`src/rtl/irq_ctrl.sv`:
```
// Eight-source interrupt controller: pending latch, mask/GIE, lowest-index priority,
// one-hot irq pulse, resume-address save and return redirect. Optional IRQ_CTRL_EDGE_EN.
module irq_ctrl #(
  parameter int CPU_WIDTH = 16
) (
  input  logic                 clk,
  input  logic                 rst_n,
  input  logic [7:0]           irq_src,
  input  logic [CPU_WIDTH-1:0] resume_pc,
  input  logic                 irq_ret,
  input  logic                 cfg_we,
  input  logic [1:0]           cfg_addr,
  input  logic [7:0]           cfg_wdata,
  output logic [7:0]           cfg_rdata,
  output logic [7:0]           irq,
  output logic                 ret_valid,
  output logic [CPU_WIDTH-1:0] ret_pc,
  output logic [1:0]           dbg_state
);

  // Handshake: irq and ret_valid are single-cycle strobes with no ready;
  // the fetch stage must accept them in the cycle they are high.

  typedef enum logic [1:0] {
    S_IDLE     = 2'd0,
    S_DISPATCH = 2'd1,
    S_SERVICE  = 2'd2,
    S_RETURN   = 2'd3
  } state_t;

  localparam logic [1:0] A_MASK = 2'd0;
  localparam logic [1:0] A_PEND = 2'd1;
  localparam logic [1:0] A_CTRL = 2'd2;
  localparam logic [1:0] A_ISR  = 2'd3;

  state_t               state_q, state_d;
  logic [7:0]           mask_q, mask_d;
  logic                 gie_q, gie_d;
  logic [7:0]           pend_q, pend_d;
  logic [7:0]           isr_q, isr_d;
  logic [CPU_WIDTH-1:0] epc_q, epc_d;
  logic [7:0]           irq_q, irq_d;
  logic                 ret_valid_q, ret_valid_d;

  logic [7:0] set;
  logic [7:0] clr;
  logic [7:0] eligible;
  logic [7:0] winner;
  logic       take;

`ifdef IRQ_CTRL_EDGE_EN
  logic [7:0] src_q;

  always_ff @(posedge clk or negedge rst_n) begin
    if (!rst_n) src_q <= 8'h00;
    else        src_q <= irq_src;
  end

  assign set = irq_src & ~src_q;
`else
  assign set = irq_src;
`endif

  assign eligible = pend_q & mask_q;
  // Two's-complement trick isolates the lowest set bit.
  assign winner   = eligible & (~eligible + 8'd1);
  assign take     = (state_q == S_IDLE) && gie_q && (eligible != 8'h00);

  always_ff @(posedge clk or negedge rst_n) begin
    if (!rst_n) begin
      state_q     <= S_IDLE;
      mask_q      <= 8'h00;
      gie_q       <= 1'b0;
      pend_q      <= 8'h00;
      isr_q       <= 8'h00;
      epc_q       <= '0;
      irq_q       <= 8'h00;
      ret_valid_q <= 1'b0;
    end else begin
      state_q     <= state_d;
      mask_q      <= mask_d;
      gie_q       <= gie_d;
      pend_q      <= pend_d;
      isr_q       <= isr_d;
      epc_q       <= epc_d;
      irq_q       <= irq_d;
      ret_valid_q <= ret_valid_d;
    end
  end

  always_comb begin
    state_d = state_q;
    case (state_q)
      S_IDLE:     if (take) state_d = S_DISPATCH;
      S_DISPATCH: state_d = S_SERVICE;
      S_SERVICE:  if (irq_ret) state_d = S_RETURN;
      S_RETURN:   state_d = S_IDLE;
      default:    state_d = S_IDLE;
    endcase
  end

  // Strobes are computed one cycle early so they appear registered in DISPATCH/RETURN.
  always_comb begin
    irq_d       = take ? winner : 8'h00;
    ret_valid_d = (state_q == S_SERVICE) && irq_ret;
  end

  always_comb begin
    mask_d = mask_q;
    gie_d  = gie_q;
    isr_d  = isr_q;
    epc_d  = epc_q;
    clr    = 8'h00;
    if (cfg_we) begin
      case (cfg_addr)
        A_MASK:  mask_d = cfg_wdata;
        A_PEND:  clr    = cfg_wdata;
        A_CTRL:  gie_d  = cfg_wdata[0];
        default: ;
      endcase
    end
    // irq_q holds the winner latched on entry, so a late lower-index arrival cannot alter it.
    if (state_q == S_DISPATCH) begin
      clr   = clr | irq_q;
      isr_d = irq_q;
      epc_d = resume_pc;
    end
    if (state_q == S_RETURN) isr_d = 8'h00;
    pend_d = (pend_q & ~clr) | set;
  end

  always_comb begin
    cfg_rdata = 8'h00;
    case (cfg_addr)
      A_MASK:  cfg_rdata = mask_q;
      A_PEND:  cfg_rdata = pend_q;
      A_CTRL:  cfg_rdata = {7'b0, gie_q};
      A_ISR:   cfg_rdata = isr_q;
      default: cfg_rdata = 8'h00;
    endcase
  end

  assign irq       = irq_q;
  assign ret_valid = ret_valid_q;
  assign ret_pc    = epc_q;
  assign dbg_state = state_q;

endmodule
```
`config.mk`:
```
export PLATFORM = asap7
export DESIGN_NAME = irq_ctrl
export DESIGN_NICKNAME = d
export VERILOG_FILES = /design/src/rtl/irq_ctrl.sv
export SDC_FILE = /design/constraint.sdc
export NUM_CORES = 1
export LEC_CHECK = 0
export BUFFER_PORTS_ARGS = -buffer_cell BUFx3_ASAP7_75t_R
export CAP_MARGIN = 40
export CORE_MARGIN = 1.2
export CORE_UTILIZATION = 56
export CORNER = TC
export CTS_BUF_LIST = BUFx8_ASAP7_75t_R
export DETAILED_ROUTE_END_ITERATION = 10
export PLACE_DENSITY = 0.84
export SYNTH_ARGS = -nofsm -noshare
export SYNTH_HDL_FRONTEND = slang
export SYNTH_SLANG_ARGS = --single-unit
```
`constraint.sdc`:
```
# times in ps, capacitances in fF
create_clock -name clk -period 210 [get_ports clk]
set_input_delay 0 -clock clk [delete_from_list [all_inputs] [get_ports clk]]
set_output_delay 0 -clock clk [all_outputs]
set_load 10 [all_outputs]
```
==> run_results.csv, run 1 <==
group,metric,value,unit
floorplanning,die_h,10.7,um
detailed_routing,viasPerCell,6.59,
timing,clock_skew,4.00,ps
final_layout,multi_input_area,14.8,sq um
final_layout,layout-drive-gt1-share,46.5,%
outcome,outcome,"finished, violations left",
synthesis,avgSynthCellArea,0.149,sq um
timing,setup_viol_count_final,11,
synthesis,netlist_top_cells_count,"52 x DFFASRHQNx1, 52 x INVx1, 41 x AO21x1",
final_layout,synthToLayoutAreaGrowth,48.7,%
power,p_leak,44.3,nW
min_path,hold_path.class,"input port to register",
min_path,hold_path_depth,4,
global_routing,grt-ovfl-total,0,
setup_path,crit_type,"register to output port",
detailed_routing,first_pass_iters,4,
power,peakVddDrop,7.59,mV
detailed_routing,wl,1120,um
detailed_routing,wl_per_cell,2.08,um
timing,slew_headroom,26.7,%
outcome,violations,"hold timing, setup timing",
place,gp_congestion,0.552,
global_routing,grt_pass1_wl,1680,um
timing,period_share,103,%
setup_path,max_stage_delay,64,ps
setup_path,crit_chain,"NAND2x1 -> OA211x2 -> AO21x1 -> BUFx6f",
timing,max_freq,4630,MHz
power,total_power,1.31,mW
floorplanning,initial_utilization,57.7,%
clock_network,clk_pin_slew,20,ps
place,hpwl,644,um
timing,hold_viol_final,1,
timing,drv_slew,0,
power,power.density,22900,nW/um^2
synthesis,synthFlopType,"DFFASRHQNx1",
setup_path,ff2ff_path_depth,4,
timing,tns,-32.6,ps
synthesis,yosysWarnings,1,
global_routing,grt_pass1_vias,3350,
clock_network,numCtsBuffers,5,
setup_path,crit_required,210,ps
clock_network,cts-htree-levels,2,
job,drv_cap,0,
floorplanning,die-area,114,sq um
synthesis,ys_top_cells_by_area,"DFFASRHQNx1 51%, AO21x1 9.4%, INVx1 5.9%",
place,io_buffers,72,
final_layout,register_area,19.7,sq um
floorplanning,fp.coreArea,66.5,sq um
timing,tightest_slew,235,ps
setup_path,start_kind,"register",
setup_path,endpoint_kind,"output port",
final_layout,fillCellCount,248,
global_routing,grt_max_degree,53,
setup_path,cp_top_family,"compound AO/OA/AOI/OAI gates",
global_routing,grt_usage,11.7,%
detailed_routing,drt_iter0_drc,92,
timing,rsz0062_at_grt,"true",
setup_path,cp.arrival,216,ps
detailed_routing,num_vias,3541,
final_layout,antenna_cells,0,
synthesis,yosysTopAreaCell,"DFFASRHQNx1",
floorplanning,ios,73,
clock_network,cts.sinks,52,
synthesis,netlist_area,38.4,sq um
setup_path,crit_fanout,2,
setup_path,cp_slowest_cell,"DFFASRHQNx1",
place,post-place-ws,3.67,ps
synthesis,ys_seq_area_share,51.4,%
synthesis,async_flop_share,100,%
synthesis,synthDominantCellAreaShare,51.4,%
detailed_routing,drc_errors,0,
timing,period_needed,216,ps
clock_network,cts_root_buf,"BUFx8",
floorplanning,rows,30,
final_layout,fin_nets,514,
clock_network,cts_buffer_depth,2,
setup_path,cp_num_cells,4,
synthesis,synth-seq-cells,52,
detailed_routing,ant_nets,0,
setup_path,crit_buf_inv,1,
synthesis,synthCells,258,
timing,setup_slack,-6.18,ps
clock_network,clk_latency,51,ps
synthesis,ys_types,26,
clock_network,cts_tree,"done",
floorplanning,die_w,10.7,um
timing,hold_slack,-1.27,ps
==> kinds of logic (layout without fill, tap and decap cells) <==
group	count (synthesis)	count (layout)	share of synthesized area, %
AOI/OAI and AO/OA	73	73	22.0
DFF	52	52	51.4
and+or+nand+nor	62	62	16.1
buffers and inverters	69	237	10.0
xor gates and xnor gates	1	1	0.418
other	1	52	0.114
==> worst paths after layout <==
kind,from,end,slack (ps)
min in group asynchronous,rst_n,ret_pc[12]$_DFFE_PN0P_,17
setup / recovery,isr_q[4]$_DFFE_PN0P_,cfg_rdata[4],-6
max in group asynchronous,rst_n,pend_q[0]$_DFF_PN0_,138
setup reg to reg,pend_q[2]$_DFF_PN0_,irq[7]$_DFF_PN0_,-2
hold reg to reg,irq[2]$_DFF_PN0_,isr_q[2]$_DFFE_PN0P_,63
hold / removal,irq_src[5],pend_q[5]$_DFF_PN0_,-1
==> worst min-delay path: cells and delay by family <==
| kind | cells | cell delay, ps |
|---|---|---|
| compound gates | 1 | 17 |
| buf+inv | 3 | 47 |
==> per-stage QoR <==
step	utilization [%]	cell area [sq um]	instances	hold slack (ps)
6_report	85.8	57.1	537	-1.27
5_1_grt	85.8	57.1	537	-0.946
4_1_cts	84.0	55.8	524	0.00422
3_5_place_dp	72.6	48.3	437	20.2
3_3_place_gp	72.6	48.3	437	19.7
2_1_floorplan	-	40.6	309	-21.2
==> layer usage <==
metal / up-vias / track usage (%) / wire length [um]
M7: - / 0 / 0
M6: 0 / 0 / 0
M5: 0 / 3.80 / 59
M4: 64 / 2.51 / 139
M3: 373 / 26.1 / 604
M2: 1852 / 24.3 / 315
M1: 1252 / - / -
==> final cells by class <==
type                       count  area share, %
sequential                    52           34.6
timing repair buffer         174           26.1
multi-input combinational    136           25.9
inverter                      55           4.45
tie                           52           3.99
tap                           60           3.07
clock buffer                   6           1.84
clock inverter                 2          0.153
==> sequential cells by signal, indices dropped and copies added (netlist names) <==
register	count
dbg_state	2
gie_q	1
irq	8
isr_q	8
mask_q	8
pend_q	8
ret_pc	16
ret_valid	1
==> layout by cell type (no fill, tap or decap) <==
cell / instances
OR4x1: 8
OA22x2: 3
INVx2: 7
AND4x2: 2
INVx1: 49
OA211x2: 8
TIEHIx1: 52
OA31x2: 8
BUFx8: 6
BUFx4f: 2
AND3x1: 24
NAND2x1: 11
OAI22x1: 9
NOR2x1: 2
OR2x2: 5
XOR2x2: 1
BUFx2: 71
AND4x1: 3
OA21x2: 4
OR3x1: 2
BUFx3: 90
AND5x1: 2
INVx3: 1
DFFASRHQNx1: 52
AND5x2: 2
AO21x1: 41
BUFx6f: 11
NAND2x2: 1
==> power by group <==
| group | internal, mW | switching [mW] | leakage (nW) |
|---|---|---|---|
| clock | 0.0993 | 0.0955 | 1.48 |
| sequential | 0.334 | 0.0345 | 8.70 |
| combinational | 0.267 | 0.478 | 34.1 |
| total | 0.701 | 0.608 | 44.3 |
==> timing repair <==
action                     in CTS  in global routing
resized for setup              17                  7
hold endpoints to repair       87                  2
cloned                          0                  0
setup endpoints to repair       9                 12
setup buffers                  10                 11
pin swaps                       6                 14
hold buffers                   69                  2
No activity file was read; power rests on OpenSTA's default activity.
==> run 2: changes to the inputs <==
--- a/config.mk
+++ b/config.mk
@@ -12,7 +12,7 @@
 export CORNER = TC
 export CTS_BUF_LIST = BUFx8_ASAP7_75t_R
 export DETAILED_ROUTE_END_ITERATION = 10
-export PLACE_DENSITY = 0.84
+export PLACE_DENSITY_LB_ADDON = 0.05
 export SYNTH_ARGS = -nofsm -noshare
 export SYNTH_HDL_FRONTEND = slang
 export SYNTH_SLANG_ARGS = --single-unit
==> run 2 against run 1 <==
The flow still finishes with violations (hold timing, setup timing). Clock skew decreased by 1.3 ps. Count of clock-buffer cells in the layout unchanged. Routed wire length fell by 17%. Utilization fell by 0.33 points. Combinational power barely moved. Final cell count decreased by 0.74%.
==> run_results.csv, run 2 (synthesized netlist as in run 1, its figures left out) <==
group,metric,value,unit
detailed_routing,drt_iter0_drc,32,
final_layout,layout-drive-gt1-share,45.5,%
detailed_routing,drc_errors,0,
setup_path,endpoint_kind,"output port",
timing,tightest_slew,225,ps
timing,hold_slack,-0.399,ps
timing,rsz0062_at_grt,"true",
setup_path,start_kind,"register",
detailed_routing,ant_nets,0,
clock_network,cts_buffer_depth,2,
final_layout,antenna_cells,0,
outcome,violations,"hold timing, setup timing",
power,power.density,22900,nW/um^2
min_path,hold_path.class,"input port to register",
timing,setup_slack,-3.19,ps
detailed_routing,wl_per_cell,1.75,um
final_layout,layout_commonest_cell,"BUFx3",
power,peakVddDrop,7.35,mV
floorplanning,die_h,10.7,um
floorplanning,rows,30,
place,hpwl,615,um
place,placed_area,48.6,sq um
final_layout,fin_nets,510,
global_routing,grt_pass1_wl,1470,um
timing,period_share,102,%
detailed_routing,first_pass_iters,3,
final_layout,final_cell_area,56.8,sq um
timing,period_needed,213,ps
power,switchingPower,0.590,mW
setup_path,crit_start,"isr_q[2]$_DFFE_PN0P_",
global_routing,grt_pass1_vias,3088,
place,gp_congestion,0.562,
setup_path,crit_required,210,ps
setup_path,ff2ff_path_depth,3,
detailed_routing,num_vias,3346,
timing,slew_headroom,29.6,%
floorplanning,die_w,10.7,um
power,intPower,0.713,mW
clock_network,numCtsBuffers,5,
floorplanning,die-area,114,sq um
global_routing,grt_max_degree,53,
floorplanning,fp.coreArea,66.5,sq um
final_layout,synthToLayoutAreaGrowth,48.2,%
job,drv_cap,0,
power,seqPwrFrac,28.2,%
setup_path,r2r-start,"dbg_state[1]$_DFFE_PN0P_",
timing,clock_skew,2.68,ps
timing,drv_slew,0,
timing,max_freq,4690,MHz
timing,hold_viol_final,2,
global_routing,grt_usage,10.2,%
power,power_frac_comb,57.1,%
clock_network,cts_tree,"done",
clock_network,cts_root_buf,"BUFx8",
final_layout,final_cell_mix,"84 x BUFx3, 70 x BUFx2, 52 x INVx1, 52 x DFFASRHQNx1, 52 x TIEHIx1",
min_path,hold_path_depth,4,
place,io_buffers,72,
floorplanning,ios,73,
setup_path,crit_fanout,2,
clock_network,clk_pin_slew,18,ps
clock_network,cts.sinks,52,
global_routing,grt-ovfl-total,0,
clock_network,clk_latency,49,ps
power,total_power,1.30,mW
setup_path,crit_type,"register to output port",
floorplanning,initial_utilization,57.7,%
final_layout,largest_register_ff_count,16,
detailed_routing,wl,931,um
power,p_leak,43.5,nW
min_path,hp-start,"resume_pc[15]",
clock_network,cts-htree-levels,2,
power,clkPwrFrac,14.6,%
power,sw_frac_of_total,45.3,%
outcome,outcome,"finished, violations left",
timing,setup_viol_count_final,7,
detailed_routing,viasPerCell,6.28,
setup_path,cp.arrival,213,ps
[run 2: cell types whose count changed in the layout (fill, tap and decap cells not counted)]
cell | previous run | this run
BUFx3 | 90 | 84
INVx1 | 49 | 52
BUFx6f | 11 | 14
INVx2 | 7 | 5
BUFx2 | 71 | 70
INVx3 | 1 | 0
[run 2: layout make-up]
class | instances | area [sq um]
Timing Repair Buffer | 170 | 14.7
Fill cell | 310 | 9.65
Clock inverter | 2 | 0.0875
Multi-Input combinational cell | 136 | 14.8
Tap cell | 60 | 1.75
Tie cell | 52 | 2.27
Clock buffer | 6 | 1.05
Sequential cell | 52 | 19.7
Inverter | 55 | 2.48
[run 2: what timing repair did]
action / CTS / global route
pin swaps: 4 / 7
setup buffers: 10 / 5
hold buffers: 68 / 2
gates resized for setup: 19 / 5
setup endpoints to repair: 12 / 27
endpoints found under the hold margin: 87 / 2
[run 2: power by group through the flow]
stage	Combinational [mW]	Sequential, mW	Clock (mW)
2_1_floorplan	0.522	0.371	0
3_3_place_gp	0.675	0.377	0
3_5_place_dp	0.678	0.378	0
4_1_cts	0.725	0.368	0.191
5_1_grt	0.769	0.372	0.198
6_report	0.745	0.368	0.190
[run 2: final timing paths]
| kind | slack [ps] | to |
|---|---|---|
| setup / recovery | -3 | cfg_rdata[2] |
| hold / removal | -0.4 | ret_pc[15]$_DFFE_PN0P_ |
| max in group asynchronous | 141 | mask_q[6]$_DFFE_PN0P_ |
| setup reg to reg | 4 | irq[6]$_DFF_PN0_ |
| hold reg to reg | 60 | isr_q[2]$_DFFE_PN0P_ |
| min in group asynchronous | 24 | ret_pc[13]$_DFFE_PN0P_ |
[run 2: per-layer routing]
layer | routed length [um] | global-route usage [%]
M7 | 0 | 0
M6 | 0 | 0
M5 | 48 | 3.09
M4 | 100 | 3.05
M3 | 477 | 21.7
M2 | 305 | 21.7
[run 2: stage by stage]
stage / util (%) / cells / TNS [ps] / worst slack, ps
2_1_floorplan: - / 309 / 0 / 0.678
3_3_place_gp: 73.0 / 440 / 0 / 3.38
3_5_place_dp: 73.0 / 440 / 0 / 0.387
4_1_cts: 84.3 / 526 / -10.4 / -5.42
5_1_grt: 85.5 / 533 / -50.2 / -7.73
6_report: 85.5 / 533 / -12.8 / -3.19
[run 2: worst max-delay path, cell delays in order (launching register included)]
cell and delay, ps:
DFFASRHQNx1 66, NAND2x1 12, OA211x2 35, AO21x1 26, BUFx6f 24
==> run 3: changes to the inputs <==
--- a/config.mk
+++ b/config.mk
@@ -16,3 +16,4 @@
 export SYNTH_ARGS = -nofsm -noshare
 export SYNTH_HDL_FRONTEND = slang
 export SYNTH_SLANG_ARGS = --single-unit
+export TNS_END_PERCENT = 20
==> run 3 against run 2 <==
The run still ends with hold timing, setup timing unresolved. Total power fell by 0.84%. Combinational power fell by 1%. Count of clock-buffer cells in the layout is the same. Worst hold slack got worse by 0.095 ps. Worst setup slack worse by 2.0 ps. Critical endpoint is now cfg_rdata[4].
==> run_results.csv, run 3 (synthesized netlist as in run 1, its figures left out) <==
group,metric,value,unit
setup_path,ff2ff_path_depth,4,
final_layout,fillCellCount,325,
floorplanning,rows,30,
final_layout,largest_register_ff_count,16,
final_layout,antenna_cells,0,
floorplanning,ios,73,
setup_path,cp.arrival,215,ps
final_layout,fin_nets,497,
timing,drv_slew,0,
timing,max_freq,4650,MHz
clock_network,clk_pin_slew,18,ps
final_layout,final_util,83.8,%
timing,period_needed,215,ps
setup_path,start_kind,"register",
floorplanning,die-area,114,sq um
final_layout,multi_input_area,14.8,sq um
power,power.density,23200,nW/um^2
final_layout,stdcell_count,520,
clock_network,cts.sinks,52,
timing,setup_slack,-5.15,ps
setup_path,ff2ff_setup_slack,5,ps
timing,tightest_slew,232,ps
power,total_power,1.29,mW
detailed_routing,first_pass_iters,4,
job,drv_cap,0,
clock_network,cts_buffer_depth,2,
setup_path,crit_type,"register to output port",
place,io_buffers,72,
setup_path,crit_required,210,ps
place,hpwl,615,um
final_layout,final_cell_mix,"72 x BUFx3, 70 x BUFx2, 54 x INVx1",
min_path,hold_end,"ret_pc[15]$_DFFE_PN0P_",
clock_network,cts-htree-levels,2,
global_routing,grt_usage,10.0,%
floorplanning,fp.coreArea,66.5,sq um
timing,period_share,102,%
place,gp_congestion,0.562,
detailed_routing,drc_errors,0,
final_layout,layout_commonest_cell,"BUFx3",
detailed_routing,num_vias,3275,
place,dp_cells,440,
setup_path,r2r-start,"dbg_state[1]$_DFFE_PN0P_",
min_path,hold_path.class,"input port to register",
floorplanning,die_h,10.7,um
outcome,outcome,"finished, violations left",
timing,hold_slack,-0.494,ps
power,p_leak,41.3,nW
detailed_routing,wl_per_cell,1.77,um
setup_path,crit_fanout,3,
setup_path,timing.rr.end,"ret_pc[8]$_DFFE_PN0P_",
timing,setup_viol_count_final,8,
final_layout,synthToLayoutAreaGrowth,45.3,%
final_layout,register_area,19.7,sq um
place,post-place-ws,0.387,ps
detailed_routing,m4RoutedLength,91,um
outcome,violations,"hold timing, setup timing",
clock_network,numCtsBuffers,5,
detailed_routing,m2Wirelength,302,um
min_path,hold_path_depth,4,
detailed_routing,viasPerCell,6.30,
clock_network,clk_latency,49,ps
power,peakVddDrop,7.39,mV
floorplanning,initial_utilization,57.7,%
global_routing,grt-ovfl-total,0,
detailed_routing,wl,918,um
detailed_routing,drt_iter0_drc,55,
detailed_routing,ant_nets,0,
global_routing,grt_pass1_vias,3017,
clock_network,cts_tree,"done",
floorplanning,die_w,10.7,um
timing,hold_viol_final,2,
timing,rsz0062_at_grt,"true",
timing,clock_skew,2.58,ps
global_routing,grt_pass1_wl,1450,um
setup_path,endpoint_kind,"output port",
timing,slew_headroom,27.6,%
clock_network,cts_root_buf,"BUFx8",
global_routing,grt_max_degree,53,
min_path,hp-start,"resume_pc[15]",
detailed_routing,m3_length,477,um
final_layout,layout-drive-gt1-share,43.5,%
==> run 3: cell count changes in the layout (fill, tap and decap cells not counted) <==
cell     delta
BUFx3      -12
BUFx6f      -2
INVx1       +2
INVx2       -2
BUFx12f     +1
==> run 3: per-layer routing <==
layer  global-route usage, %  vias up  part of all wire [%]
M2                      21.9     1776                    33
M5                      2.94        0                   5.1
M1                         -     1218                     -
M7                         0        -                     0
M4                      2.73       55                   9.9
M6                         0        0                     0
M3                      21.3      226                    52
==> run 3: power by group <==
group | switching [mW] | internal [mW]
Combinational | 0.462 | 0.271
Sequential | 0.0345 | 0.334
Clock | 0.0906 | 0.0991
==> run 3: through the flow <==
stage | setup TNS [ps] | area [sq um]
detailed placement | 0 | 48.6
floorplan | 0 | 40.6
finish | -25.7 | 55.7
global route | -67.8 | 55.7
CTS | -20.9 | 55.4
global placement | 0 | 48.6
==> run 3: how the worst max path moves through the flow <==
| stage | endpoint | slack [ps] | cells after the start | from |
|---|---|---|---|---|
| 2_1_floorplan | dbg_state[0]$_DFFE_PN0P_ | 0.7 | 4 | dbg_state[1]$_DFFE_PN0P_ |
| 3_3_place_gp | ret_pc[0]$_DFFE_PN0P_ | 3 | 4 | dbg_state[1]$_DFFE_PN0P_ |
| 3_5_place_dp | ret_pc[6]$_DFFE_PN0P_ | 0.4 | 4 | dbg_state[1]$_DFFE_PN0P_ |
| 4_1_cts | cfg_rdata[2] | -5 | 4 | pend_q[2]$_DFF_PN0_ |
| 5_1_grt | cfg_rdata[1] | -11 | 4 | pend_q[1]$_DFF_PN0_ |
| 6_report | cfg_rdata[4] | -5 | 4 | pend_q[4]$_DFF_PN0_ |
==> run 3: cell type report <==
type                            count  area share, %
Clock buffer                        6           1.88
Clock inverter                      2          0.157
Inverter                           55           4.40
Multi-Input combinational cell    136           26.5
Sequential cell                    52           35.4
Tap cell                           60           3.14
Tie cell                           52           4.08
Timing Repair Buffer              157           24.5
==> run 3: repair_timing <==
item / in CTS / in global routing
gates resized for setup: 19 / 4
setup endpoints to repair: 12 / 15
cloned: 0 / 0
setup buffers: 1 / 1
hold buffers: 68 / 2
endpoints found under the hold margin: 87 / 2
pin swaps: 6 / 5
==> run 3: critical path: stages (launching register included) <==
cell,delay [ps]
DFFASRHQNx1,63
INVx1,17
OA211x2,33
AO21x1,27
BUFx6f,25
